==> src/rtl/reducer_pkg.sv <==
// Shared encodings for the multi-operand reducer: operation select and FSM states.
package reducer_pkg;

  localparam logic [1:0] MODE_MAX = 2'b00;
  localparam logic [1:0] MODE_MIN = 2'b01;
  localparam logic [1:0] MODE_SUM = 2'b10;
  localparam logic [1:0] MODE_XOR = 2'b11;

  typedef enum logic [1:0] {
    S_IDLE = 2'b00,
    S_RUN  = 2'b01,
    S_DONE = 2'b10
  } state_e;

endpackage

==> src/rtl/reduce_alu.sv <==
// Combinational fold step: combines the running accumulator with one operand.
module reduce_alu
  import reducer_pkg::*;
#(
  parameter int unsigned WIDTH = 5
) (
  input  logic [WIDTH-1:0] a,
  input  logic [WIDTH-1:0] b,
  input  logic [1:0]       mode,
  output logic [WIDTH-1:0] y,
  output logic             sat_flag
);

  logic [WIDTH:0] sum;

  assign sum = {1'b0, a} + {1'b0, b};

  always_comb begin
    y        = a;
    sat_flag = 1'b0;
    unique case (mode)
      MODE_MAX: y = (b > a) ? b : a;
      MODE_MIN: y = (b < a) ? b : a;
      MODE_SUM: begin
        // Carry out means the true sum no longer fits; clamp to all-ones.
        if (sum[WIDTH]) begin
          y        = '1;
          sat_flag = 1'b1;
        end else begin
          y = sum[WIDTH-1:0];
        end
      end
      MODE_XOR: y = a ^ b;
    endcase
  end

endmodule

==> src/rtl/multi_operand_reducer.sv <==
// Multi-cycle reducer: latches N operands on start, folds one per cycle, pulses done.
module multi_operand_reducer
  import reducer_pkg::*;
#(
  parameter int unsigned WIDTH = 5,
  parameter int unsigned N     = 4
) (
  input  logic                 clk,
  input  logic                 rst,
  input  logic                 start,
  input  logic [1:0]           mode,
  input  logic [N*WIDTH-1:0]   operands,
  output logic                 busy,
  output logic                 done,
  output logic [WIDTH-1:0]     result,
  output logic                 overflow
);

  localparam int unsigned IDXW = (N > 1) ? $clog2(N) : 1;
  localparam logic [IDXW-1:0] LastIdx = IDXW'(N - 1);

  state_e           state_q, state_d;
  logic [WIDTH-1:0] ops_q [N];
  logic [1:0]       mode_q;
  logic [WIDTH-1:0] acc_q;
  logic [IDXW-1:0]  idx_q;
  logic             sat_q;
  logic [WIDTH-1:0] result_q;
  logic             overflow_q;

  logic             accept;
  logic [WIDTH-1:0] alu_y;
  logic             alu_sat;

  reduce_alu #(
    .WIDTH (WIDTH)
  ) u_alu (
    .a        (acc_q),
    .b        (ops_q[idx_q]),
    .mode     (mode_q),
    .y        (alu_y),
    .sat_flag (alu_sat)
  );

  always_comb begin
    state_d = state_q;
    accept  = 1'b0;
    unique case (state_q)
      S_IDLE, S_DONE: begin
        if (start) begin
          accept  = 1'b1;
          state_d = S_RUN;
        end else begin
          state_d = S_IDLE;
        end
      end
      S_RUN: begin
        if (idx_q == LastIdx) state_d = S_DONE;
      end
      default: state_d = S_IDLE;
    endcase
  end

  always_ff @(posedge clk) begin
    if (rst) begin
      state_q    <= S_IDLE;
      mode_q     <= '0;
      acc_q      <= '0;
      idx_q      <= '0;
      sat_q      <= 1'b0;
      result_q   <= '0;
      overflow_q <= 1'b0;
      for (int i = 0; i < int'(N); i++) ops_q[i] <= '0;
    end else begin
      state_q <= state_d;
      if (accept) begin
        for (int i = 0; i < int'(N); i++) ops_q[i] <= operands[i*WIDTH +: WIDTH];
        mode_q <= mode;
        acc_q  <= operands[0 +: WIDTH];
        idx_q  <= IDXW'(1);
        sat_q  <= 1'b0;
      end else if (state_q == S_RUN) begin
        acc_q <= alu_y;
        idx_q <= idx_q + IDXW'(1);
        sat_q <= sat_q | alu_sat;
        // Visible outputs change only when an operation completes.
        if (idx_q == LastIdx) begin
          result_q   <= alu_y;
          overflow_q <= sat_q | alu_sat;
        end
      end
    end
  end

  assign busy     = (state_q == S_RUN);
  assign done     = (state_q == S_DONE);
  assign result   = result_q;
  assign overflow = overflow_q;

endmodule

==> config.mk <==
export PLATFORM = asap7
export DESIGN_NAME = multi_operand_reducer
export DESIGN_NICKNAME = d
export VERILOG_FILES = /design/src/rtl/reducer_pkg.sv /design/src/rtl/reduce_alu.sv /design/src/rtl/multi_operand_reducer.sv
export SDC_FILE = /design/constraint.sdc
export NUM_CORES = 1
export LEC_CHECK = 0
export ABC_AREA = 1
export BUFFER_PORTS_ARGS = -buffer_cell BUFx4_ASAP7_75t_R
export CAP_MARGIN = 20
export CORE_MARGIN = 2.5
export CORE_UTILIZATION = 55
export CORNER = BC
export DETAILED_ROUTE_END_ITERATION = 8
export HOLD_SLACK_MARGIN = 6.0
export PLACE_DENSITY = 0.74
export SLEW_MARGIN = 0
export SYNTH_ARGS = -nofsm -noshare
export SYNTH_HDL_FRONTEND = slang
export SYNTH_SLANG_ARGS = --single-unit
==> constraint.sdc <==
# times in ps, capacitances in fF
create_clock -name clk -period 690 [get_ports clk]
set_input_delay 34.5 -clock clk [delete_from_list [all_inputs] [get_ports clk]]
set_output_delay 34.5 -clock clk [all_outputs]
set_load 0.5 [all_outputs]
# Yosys cells after proc, flatten, opt, wreduce, memory -nomap -nowiden
# Memory sizes are Yosys's and may differ from the RTL's.
# Cells that the tools add are included.
# W data, S select, Z words.
# op_classes
reduce_logical	6
n_lt_le_gt_ge	2
addsub	2
mux	24
n_eq_ne	7
bitwise_logic	7
# ops
operator	n
$mux W5	9
$pmux W5 S4	1
$mux W1	12
$eq A2 B2 Y1 const B	4
$add A5 B5 Y6	1
$gt A5 B5 Y1	1
$lt A5 B5 Y1	1
$or A1 B1 Y1	5
$xor A5 B5 Y5	1
$eq A2 B1 Y1 const B	2
$logic_not A2 Y1	2
$pmux W2 S2	1
$reduce_or A2 Y1	2
$reduce_and A3 Y1	1
$add A2 B1 Y2 const B	1
$mux W2	1
$ne A2 B1 Y1 const B	1
$reduce_bool A2 Y1	1
$not A1 Y1	1
# totals
elab_cells	57
output_inout_bits	8
mem_count	1
inputBits	25
register_bits	18
ram_bits	20
# memory_table
memory	words	width	read_ports	rd_ports_with_merged_regs	wr	line	text
ops_q	4	5	1	0	4	multi_operand_reducer.sv:23	logic [WIDTH-1:0] ops_q [N];

# Logic depth before layout (Yosys ltp)
# Gate-level depths: netlist of run 1.
# logic_depth
ltp_word	7
ltp_mapped	15

# Cells and area by module
# A second synthesis of run 1 with hierarchy kept.
# hier_totals
hier_cells	324
area_unflattened_um2	39.031
# by_module_without_submodules
mod	area_each_um2	cells_per_inst	n_inst
multi_operand_reducer	27.279	212	1
reduce_alu	11.751	112	1

# Worst setup path after synthesis of run 1
# Ideal clock, no wire load.
# synth_timing
path_kind	register to register
from	reg idx_q[0]
to	reg result_q[1] (netlist: result[1])
arrival_ps	249.4
path_slack_ps	425.3
setup_ps	15.2
stages_incl_launch_ff	16
period_less_slack_ps	264.7
required_ps	674.8
path_buffers	2
cell_sequence	DFFHQNx1 > BUFx6f > INVx6 > BUFx12f > NOR2x2 > OAI21x1 > NAND2x2 > XOR2x1 > NAND2x2 > OAI21x1 > NOR2x2 > INVx4 > NOR2x2 > OAI21x1 > NOR2x1 > AOI21x1
# synth_via
elab_chain_cells	4
word_cells_on_any_way	11
cone_classes	1 x add/sub; 2 x order compare; 1 x eq/ne; 4 x mux; 1 x bitwise; 1 x reduce/logical; 1 x memory
# synth_lines
item	line	text
start, declared	multi_operand_reducer.sv:26	logic [IDXW-1:0] idx_q;
start signal, assigned	multi_operand_reducer.sv:84	idx_q <= idx_q + IDXW'(1);
$mem_v2 Z4 W5	--	
$add A5 B5 Y6, or another cell as far along	reduce_alu.sv:16	assign sum = {1'b0, a} + {1'b0, b};
$mux W5 (on tied branches)	reduce_alu.sv:26, reduce_alu.sv:22, reduce_alu.sv:23	
$pmux W5 S4	reduce_alu.sv:21	unique case (mode)
end signal, assigned	multi_operand_reducer.sv:88	result_q <= alu_y;
end, declared	multi_operand_reducer.sv:28	logic [WIDTH-1:0] result_q;
# Parallel ways exist; a longest one is shown, timed or not.
# A chain may end at the register's enable or synchronous reset.

# Final worst setup path of run 1
# Ends and elaborated chain as after synthesis.

==> results of run 1 <==
registers in the layout (all words and copies together), names as in the netlist:
signal    flops
result        5
acc_q         5
state_q       2
sat_q         1
overflow      1
mode_q        2
ops_q        20
idx_q         2
worst paths after layout:
kind,from,endpoint,slack [ps],depth (start not counted)
worst max-delay path,idx_q[0],result[1],319,13
worst min-delay path,operands[9],ops_q[1][4],9,2
worst max register to register,idx_q[0],result[1],319,13
worst min register to register,result[4],result[4],47,2
Yosys cell counts, drive strengths merged:
cell    count
XOR2        8
DFFHQN     38
INV        54
AND2       11
AOI21      34
NAND3       7
OA211       2
MAJ         5
OA21        3
NAND2      20
BUF        12
NOR2       50
NOR3        5
AND3        5
AO22       22
OAI21      37
AO21       17
cell type report:
type,instances,area [um2],share of cell area
Inverter,54,2.60,0.0577
Sequential cell,38,11.1,0.246
Timing Repair Buffer,32,3.27,0.0726
Multi-Input combinational cell,226,25.1,0.559
Clock buffer,8,1.15,0.0256
Tap cell,60,1.75,0.0389
worst max-delay path: cells and delay by family, from the launching register on:
family | cells | cell delay, ps
DFF | 1 | 117
and+or+nand+nor | 6 | 97
AOI/OAI and AO/OA | 4 | 66
buffers and inverters | 2 | 40
xor gates and xnor gates | 1 | 35
power by group through the flow:
| stage | clock (mW) | sequential, mW | combinational (mW) |
|---|---|---|---|
| CTS | 0.0734 | 0.106 | 0.142 |
| finish | 0.0728 | 0.106 | 0.142 |
| global placement | 0 | 0.109 | 0.140 |
| floorplan | 0 | 0.102 | 0.139 |
| detailed placement | 0 | 0.109 | 0.141 |
| global route | 0.0756 | 0.107 | 0.147 |
metrics by stage:
step	instance area (um2)	setup WS [ps]	total power, mW	hold slack [ps]
2_1_floorplan	40.4	425	0.240	37.1
3_3_place_gp	43.8	329	0.250	45.0
3_5_place_dp	43.8	323	0.250	45.8
4_1_cts	45.0	321	0.321	8.30
5_1_grt	45.0	303	0.330	6.35
6_report	45.0	319	0.320	8.51
logic make-up (layout without fill, tap and decap cells):
| group | after synthesis | in the layout |
|---|---|---|
| adder cells (fa/ha/maj) | 5 | 5 |
| AND/OR/NAND/NOR | 98 | 98 |
| XOR/XNOR | 8 | 8 |
| AO/OA/AOI/OAI | 115 | 115 |
| buffers and inverters | 66 | 94 |
| flip-flops | 38 | 38 |
layout by cell type, fill, tap and decap left out, types with 2 or more instances in the layout:
cell type | Yosys | final
AND3x1 | 5 | 5
INVx1 | 50 | 50
DFFHQNx1 | 38 | 38
BUFx4 | 0 | 32
AO22x1 | 22 | 22
AOI21x1 | 34 | 34
OA21x2 | 3 | 3
XOR2x2 | 7 | 7
NOR2x1 | 46 | 46
NOR3x1 | 4 | 4
NAND2x1 | 17 | 17
NAND3x1 | 7 | 7
OAI21x1 | 37 | 37
MAJx2 | 5 | 5
AO21x1 | 17 | 17
AND2x2 | 11 | 11
NAND2x2 | 3 | 3
NOR2x2 | 4 | 4
BUFx2 | 6 | 5
OA211x2 | 2 | 2
routing by layer:
metal,vias to the layer above,part of all wire,global-route usage
M1,1135,-,-
M2,1477,0.40,0.113
M3,105,0.49,0.108
M4,25,0.087,0.0244
M5,0,0.027,0.0118
M6,0,0,0
M7,-,0,0
==> impl_metrics.json, run 1 <==
{
  "path_clk_slew_ps": 30,
  "finalCritPeriodShare": 0.537,
  "rows": 30,
  "wire_per_inst_um": 1.88,
  "p_sw_mw": 0.129,
  "vias_per_cell": 6.56,
  "synth_xor_area_frac": 0.0321,
  "max_cap_viol_count": 0,
  "fin_util": 0.655,
  "yosys.area_share.simple": 0.247,
  "cts_buffers": 5,
  "drive_gt1_frac": 0.223,
  "syn_nets": 355,
  "cts_sinks": 38,
  "synthAdderAreaFrac": 0.0162,
  "synth_comb_area_leader": "compound AO/OA/AOI/OAI gates",
  "grt_setup_unrepaired": "false",
  "path_class": "reg -> reg",
  "ys_warn_count": 1,
  "drc_errors": 0,
  "critical_path.max_fanout": 24,
  "m2_length_um": 313,
  "critPathSlowestCell": "DFFHQNx1",
  "initial_utilization": 0.588,
  "p_per_area_nw_per_um2": 7120,
  "slew_viol_final": 0,
  "status": "finished, final reports clean",
  "cp-start-kind": "flop",
  "dr_wl_m4_um": 68,
  "cpMostUsedCell": "OAI21x1",
  "p_int_mw": 0.191,
  "grt.total_usage": 0.0532,
  "required_ps": 721,
  "skew_ps": 4.77,
  "area_growth_pct": 11.4,
  "route.m3.wl_um": 381,
  "finalSetupViolations": 0,
  "core_region_area_um2": 68.7,
  "layout.nets": 382,
  "root_buffer": "BUFx2",
  "worstMarginPinSlew_ps": 187,
  "synth_compound_area_frac": 0.327,
  "dieArea_um2": 184,
  "hold_viol_final": 0,
  "antenna_cells": 0,
  "timing.fmax_ghz": 2.70,
  "clockPowerShare": 0.227,
  "wl_um": 784,
  "ctsLongestPathBuffers": 2,
  "synth_cell_types": 29,
  "drtAntennaViolNets": 0,
  "synth_area_um2": 40.4,
  "synth_seq_cells": 38,
  "worstSkewPairLatency_ps": 41,
  "yosysTopAreaCellShare": 0.274,
  "fin_cells": 418,
  "routed-via-count": 2742,
  "grt_pass1_vias": 2645,
  "dp_cells": 410,
  "critPathMaxStageDelay_ps": 117,
  "die_h_um": 13.6,
  "syn_inst": 330,
  "n_fill_cell": 389,
  "dr.pass1.iters": 2,
  "synth_area_per_cell_um2": 0.122,
  "ys_seq_area_frac": 0.274,
  "power.leakage_nw": 26.8,
  "cts_setup_buffers": 0,
  "hold_class": "in -> reg",
  "seq_power_share": 0.331,
  "dieWidth_um": 13.6,
  "worstSetupEndpointType": "flop",
  "place_congestion": 0.567,
  "crit_chain": "INVx6 > NOR2x1 > OAI21x1 > NAND2x2 > XOR2x2 > NAND2x2 > OAI21x1 > NOR2x2 > INVx4 > NOR2x2 > OAI21x1 > NOR2x1 > AOI21x1",
  "min_period_ps": 371,
  "place_hpwl_um": 641,
  "io_buffers": 32,
  "relSlewSlack": 0.415,
  "grt_pass1_wl_um": 1280,
  "yosys.area.top_type": "DFFHQNx1",
  "synth_area_leaders": "DFFHQNx1 27%, OAI21x1 11%, NOR2x1 10%",
  "ios": 33,
  "drt_iter0_drc": 41,
  "peakVddDrop_mv": 2.36,
  "swShare": 0.404,
  "combPwrFrac": 0.442,
  "cts_tree": "built",
  "worstPathArrival_ps": 402,
  "fin_tns_setup_ps": 0,
  "grt_max_degree": 25,
  "grt_overflow": 0,
  "cts-resized-gates": 0,
  "cts_hold_buffers": 0,
  "htreeDepth": 2
}
Power figures use the tool's default switching activity.
==> run 2, diff against run 1 <==
==> constraint.sdc (replaced) <==
# times in ps, capacitances in fF
create_clock -name clk -period 370 [get_ports clk]
set_input_delay 18.5 -clock clk [delete_from_list [all_inputs] [get_ports clk]]
set_output_delay 18.5 -clock clk [all_outputs]
set_load 0.5 [all_outputs]
==> run 2 against run 1 <==
  * Combinational power rose by 98%
  * Setup slack got worse by 270 ps
  * Sequential power rose by 81%
  * Total power rose by 90%
  * Critical path depth did not move
  * Via count rose by 7.8%
  * Sequential share of layout area fell by 1.8 points
  * Sequential cell count did not move
  * Cell count rose by 11%
  * Clock skew fell by 0.20 ps
==> impl_metrics.json, run 2 (synthesis gave the netlist of run 1 again) <==
{
  "drt_iter0_drc": 39,
  "grt_pass1_wl_um": 1360,
  "fin_tns_setup_ps": 0,
  "layout.nets": 429,
  "cts_setup_buffers": 0,
  "min_period_ps": 322,
  "ios": 33,
  "antenna_cells": 0,
  "p_per_area_nw_per_um2": 12500,
  "wire_per_inst_um": 1.77,
  "grt_max_degree": 25,
  "rows": 30,
  "largest_register": "ops_q",
  "max_cap_viol_count": 0,
  "cts_tree": "built",
  "place_hpwl_um": 639,
  "path_class": "reg -> reg",
  "peakVddDrop_mv": 3.27,
  "worstPathArrival_ps": 353,
  "initial_utilization": 0.588,
  "cts_buffers": 5,
  "area_growth_pct": 20.1,
  "routed-via-count": 2956,
  "most-common-layout-cells": "50 x INVx1, 49 x BUFx2, 46 x NOR2x1",
  "ctsLongestPathBuffers": 2,
  "grt_pass1_vias": 2912,
  "drtAntennaViolNets": 0,
  "finalCritPeriodShare": 0.870,
  "grt_overflow": 0,
  "slew_viol_final": 0,
  "place_congestion": 0.576,
  "grt.total_usage": 0.0560,
  "vias_per_cell": 6.36,
  "hold_class": "in -> reg",
  "cp-start-kind": "flop",
  "drc_errors": 0,
  "route.m3.wl_um": 398,
  "worstSetupEndpointType": "flop",
  "dieArea_um2": 184,
  "dieWidth_um": 13.6,
  "path_clk_slew_ps": 30,
  "m2_length_um": 317,
  "root_buffer": "BUFx2",
  "required_ps": 401,
  "fin_ws_ps": 48.1,
  "core_region_area_um2": 68.7,
  "largest_reg_flops": 20,
  "cts-resized-gates": 0,
  "die_h_um": 13.6,
  "status": "finished, final reports clean",
  "drive_gt1_frac": 0.314,
  "worstSkewPairLatency_ps": 41,
  "dr_wl_m4_um": 79,
  "htreeDepth": 2,
  "wl_um": 824,
  "io_buffers": 32,
  "skew_ps": 4.57,
  "finalSetupViolations": 0,
  "critical_path.max_fanout": 12,
  "pre_cts_slack_ps": 51.9,
  "cts_sinks": 38,
  "worstMarginPinSlew_ps": 100,
  "timing.fmax_ghz": 3.11,
  "grt_setup_unrepaired": "false",
  "final_common_cell": "INVx1",
  "relSlewSlack": 0.687,
  "power.leakage_nw": 29.1,
  "dr.pass1.iters": 3,
  "hold_viol_final": 0
}
==> run 2: cell types whose count changed in the layout (fill, tap and decap cells not counted) <==
cell / delta
BUFx2: +44
BUFx6f: +1
BUFx3: +2
==> run 2: worst paths after layout <==
path	startpoint	endpoint	slack [ps]	cells after the start
max	idx_q[0]	result[1]	48	13
min	operands[1]	ops_q[0][1]	8	3
max reg2reg	idx_q[0]	result[1]	48	13
min reg2reg	result[4]	result[4]	47	2
==> run 2: metrics by stage <==
stage	hold WS, ps	instances	utilization	area (um2)	power, mW
CTS	6.12	459	0.700	48.1	0.608
global placement	38.5	413	0.643	44.1	0.467
detailed placement	38.7	413	0.643	44.1	0.468
global route	6.79	465	0.706	48.5	0.627
floorplan	21.1	330	-	40.4	0.448
finish	8.10	465	0.706	48.5	0.608
==> run 2: final cells by class <==
cell class,instances,area (um2)
clock buffer,8,1.15
timing repair buffer,79,6.79
sequential,38,11.1
tap,60,1.75
multi-input combinational,226,25.1
fill,377,20.2
inverter,54,2.60
==> run 2: where the power goes <==
group / internal, mW / total [mW] / switching, mW
sequential: 0.172 / 0.192 / 0.0200
clock: 0.0790 / 0.135 / 0.0564
combinational: 0.112 / 0.281 / 0.168
total: 0.363 / 0.608 / 0.245
==> run 2: worst max-delay path: stages (launching register included) <==
cell	delay [ps]
DFFHQNx1	81
INVx6	23
NOR2x1	13
OAI21x1	14
NAND2x2	23
XOR2x2	35
NAND2x2	14
OAI21x1	27
NOR2x2	23
INVx4	10
NOR2x2	7
OAI21x1	14
NOR2x1	13
AOI21x1	9
==> run 2: timing repair <==
action | in CTS | in global routing
setup endpoints to repair | 0 | 0
hold buffers | 38 | 6
hold endpoints to repair | 32 | 6
==> run 2: layer usage <==
metal | track usage | share of wire | vias to the layer above
M7 | 0 | 0 | -
M4 | 0.0233 | 0.096 | 26
M2 | 0.121 | 0.38 | 1578
M1 | - | - | 1230
M3 | 0.113 | 0.48 | 122
M6 | 0 | 0 | 0
M5 | 0.0137 | 0.035 | 0
==> run 3, diff against run 2 <==
--- a/config.mk
+++ b/config.mk
@@ -9,11 +9,12 @@
 export BUFFER_PORTS_ARGS = -buffer_cell BUFx4_ASAP7_75t_R
 export CAP_MARGIN = 20
 export CORE_MARGIN = 2.5
-export CORE_UTILIZATION = 55
+export CORE_UTILIZATION = 45
 export CORNER = BC
 export DETAILED_ROUTE_END_ITERATION = 8
 export HOLD_SLACK_MARGIN = 6.0
-export PLACE_DENSITY = 0.74
+export PLACE_DENSITY = 0.62
+export SKIP_CTS_REPAIR_TIMING = 1
 export SLEW_MARGIN = 0
 export SYNTH_ARGS = -nofsm -noshare
 export SYNTH_HDL_FRONTEND = slang
==> constraint.sdc (replaced) <==
# times in ps, capacitances in fF
create_clock -name clk -period 370 [get_ports clk]
set_input_delay 74 -clock clk [delete_from_list [all_inputs] [get_ports clk]]
set_output_delay 74 -clock clk [all_outputs]
set_load 0.5 [all_outputs]
==> run 3 against run 2 <==
  * Wire length down 2.2%
  * Total power decreased by 11%
  * Clock power down 41%
  * Sequential cell count stayed put
==> impl_metrics.json, run 3 (synthesis gave the netlist of run 1 again) <==
{
  "wire_per_inst_um": 1.89,
  "worstSetupEndpointType": "flop",
  "status": "finished, final reports clean",
  "cts_tree": "built",
  "largest_register": "ops_q",
  "r2r_end": "result[1]",
  "largest_reg_flops": 20,
  "wl_um": 806,
  "grt_pass1_vias": 2611,
  "cts_buffers": 5,
  "drc_errors": 0,
  "layout.nets": 384,
  "r2r_cells": 13,
  "initial_utilization": 0.468,
  "rows": 34,
  "finalCritPeriodShare": 0.863,
  "ios": 33,
  "fin_tns_setup_ps": 0,
  "grt_max_degree": 25,
  "io_buffers": 32,
  "grt_pass1_wl_um": 1300,
  "pre_cts_slack_ps": 51.2,
  "hold_viol_final": 0,
  "worstMarginPinSlew_ps": 109,
  "worstSkewPairLatency_ps": 41,
  "crit_buf_inv": 2,
  "antenna_cells": 0,
  "slew_viol_final": 0,
  "finalSetupViolations": 0,
  "hold_class": "reg -> reg",
  "dieWidth_um": 14.5,
  "final_common_cell": "INVx1",
  "relSlewSlack": 0.660,
  "path_clk_slew_ps": 29,
  "worstHoldPathCells": 2,
  "timing.fmax_ghz": 3.13,
  "vias_per_cell": 6.43,
  "cpMostUsedCell": "OAI21x1",
  "required_ps": 401,
  "cp-start-kind": "flop",
  "root_buffer": "BUFx2",
  "place_congestion": 0.562,
  "max_cap_viol_count": 0,
  "power.leakage_nw": 26.4,
  "crit_chain": "INVx6 > NOR2x1 > OAI21x1 > NAND2x2 > XOR2x2 > NAND2x2 > OAI21x1 > NOR2x2 > INVx4 > NOR2x2 > OAI21x1 > NOR2x1 > AOI21x1",
  "ctsLongestPathBuffers": 2,
  "worstHoldEndpoint": "result[3]",
  "min_from": "result[3]",
  "holdWs_ps": 46.7,
  "fin_util": 0.520,
  "peakVddDrop_mv": 2.31,
  "path_class": "reg -> reg",
  "worstPathArrival_ps": 350,
  "dr.pass1.iters": 2,
  "skew_ps": 3.97,
  "htreeDepth": 2,
  "grt_overflow": 0,
  "drive_gt1_frac": 0.226,
  "crit_family": "simple AND/OR/NAND/NOR gates",
  "grt.total_usage": 0.0471,
  "dieArea_um2": 209,
  "drt_iter0_drc": 23,
  "place_hpwl_um": 654,
  "critical_path.max_fanout": 12,
  "fin_ws_ps": 50.7,
  "cts_sinks": 38,
  "p_per_area_nw_per_um2": 12100,
  "routed-via-count": 2746,
  "area_growth_pct": 11.0,
  "r2r_slack_ps": 51,
  "drtAntennaViolNets": 0,
  "core_region_area_um2": 86.3,
  "critPathSlowestCell": "DFFHQNx1",
  "die_h_um": 14.5,
  "critPathMaxStageDelay_ps": 81,
  "min_period_ps": 319,
  "most-common-layout-cells": "50 x INVx1, 46 x NOR2x1, 38 x DFFHQNx1",
  "r2r-start": "idx_q[0]",
  "grt_setup_unrepaired": "false"
}
[run 3: cell types whose count changed in the layout (fill, tap and decap cells not counted)]
| cell | delta |
|---|---|
| BUFx3 | -1 |
| BUFx2 | -44 |
| BUFx12 | -1 |
| BUFx24 | -1 |
| INVx3 | +1 |
[run 3: metrics by stage]
step	instances	total power, mW	instance area (um2)
floorplan	330	0.448	40.4
global placement	420	0.468	44.3
detailed placement	420	0.468	44.3
CTS	427	0.545	44.8
global route	427	0.562	44.8
finish	427	0.542	44.8
[run 3: final cells by class]
type | count | area, um2
fill | 452 | 41.4
multi-input combinational | 226 | 25.1
sequential | 38 | 11.1
timing repair buffer | 34 | 3.50
inverter | 54 | 2.60
tap | 68 | 1.98
clock buffer | 6 | 0.481
clock inverter | 1 | 0.0729
[run 3: where the power goes]
part           internal [mW]  leakage [nW]  switching [mW]
registers              0.172          6.18          0.0200
logic                  0.104          19.9           0.165
clock network         0.0263         0.353          0.0536
[run 3: how the worst max path moves through the flow]
stage                   from        end  slack (ps)  cells after the start
finish              idx_q[0]  result[1]          51                     13
global route        idx_q[0]  result[1]          39                     13
CTS                 idx_q[0]  result[1]          50                     13
detailed placement  idx_q[0]  result[1]          51                     13
global placement    idx_q[0]  result[1]          55                     13
floorplan           idx_q[0]  result[1]         105                     15
[run 3: metal layers]
metal  part of all wire  wire length [um]  track usage
M2                 0.42               340        0.104
M3                 0.48               383       0.0921
M4                0.073                59       0.0210
M5                0.027                22       0.0118
M6                    0                 0            0
M7                    0                 0            0
[run 3: worst reg2reg max path, stage by stage (launching register included)]
cell,delay (ps)
DFFHQNx1,81
INVx6,24
NOR2x1,14
OAI21x1,14
NAND2x2,23
XOR2x2,35
NAND2x2,14
OAI21x1,27
NOR2x2,24
INVx4,10
NOR2x2,8
OAI21x1,15
NOR2x1,13
AOI21x1,9
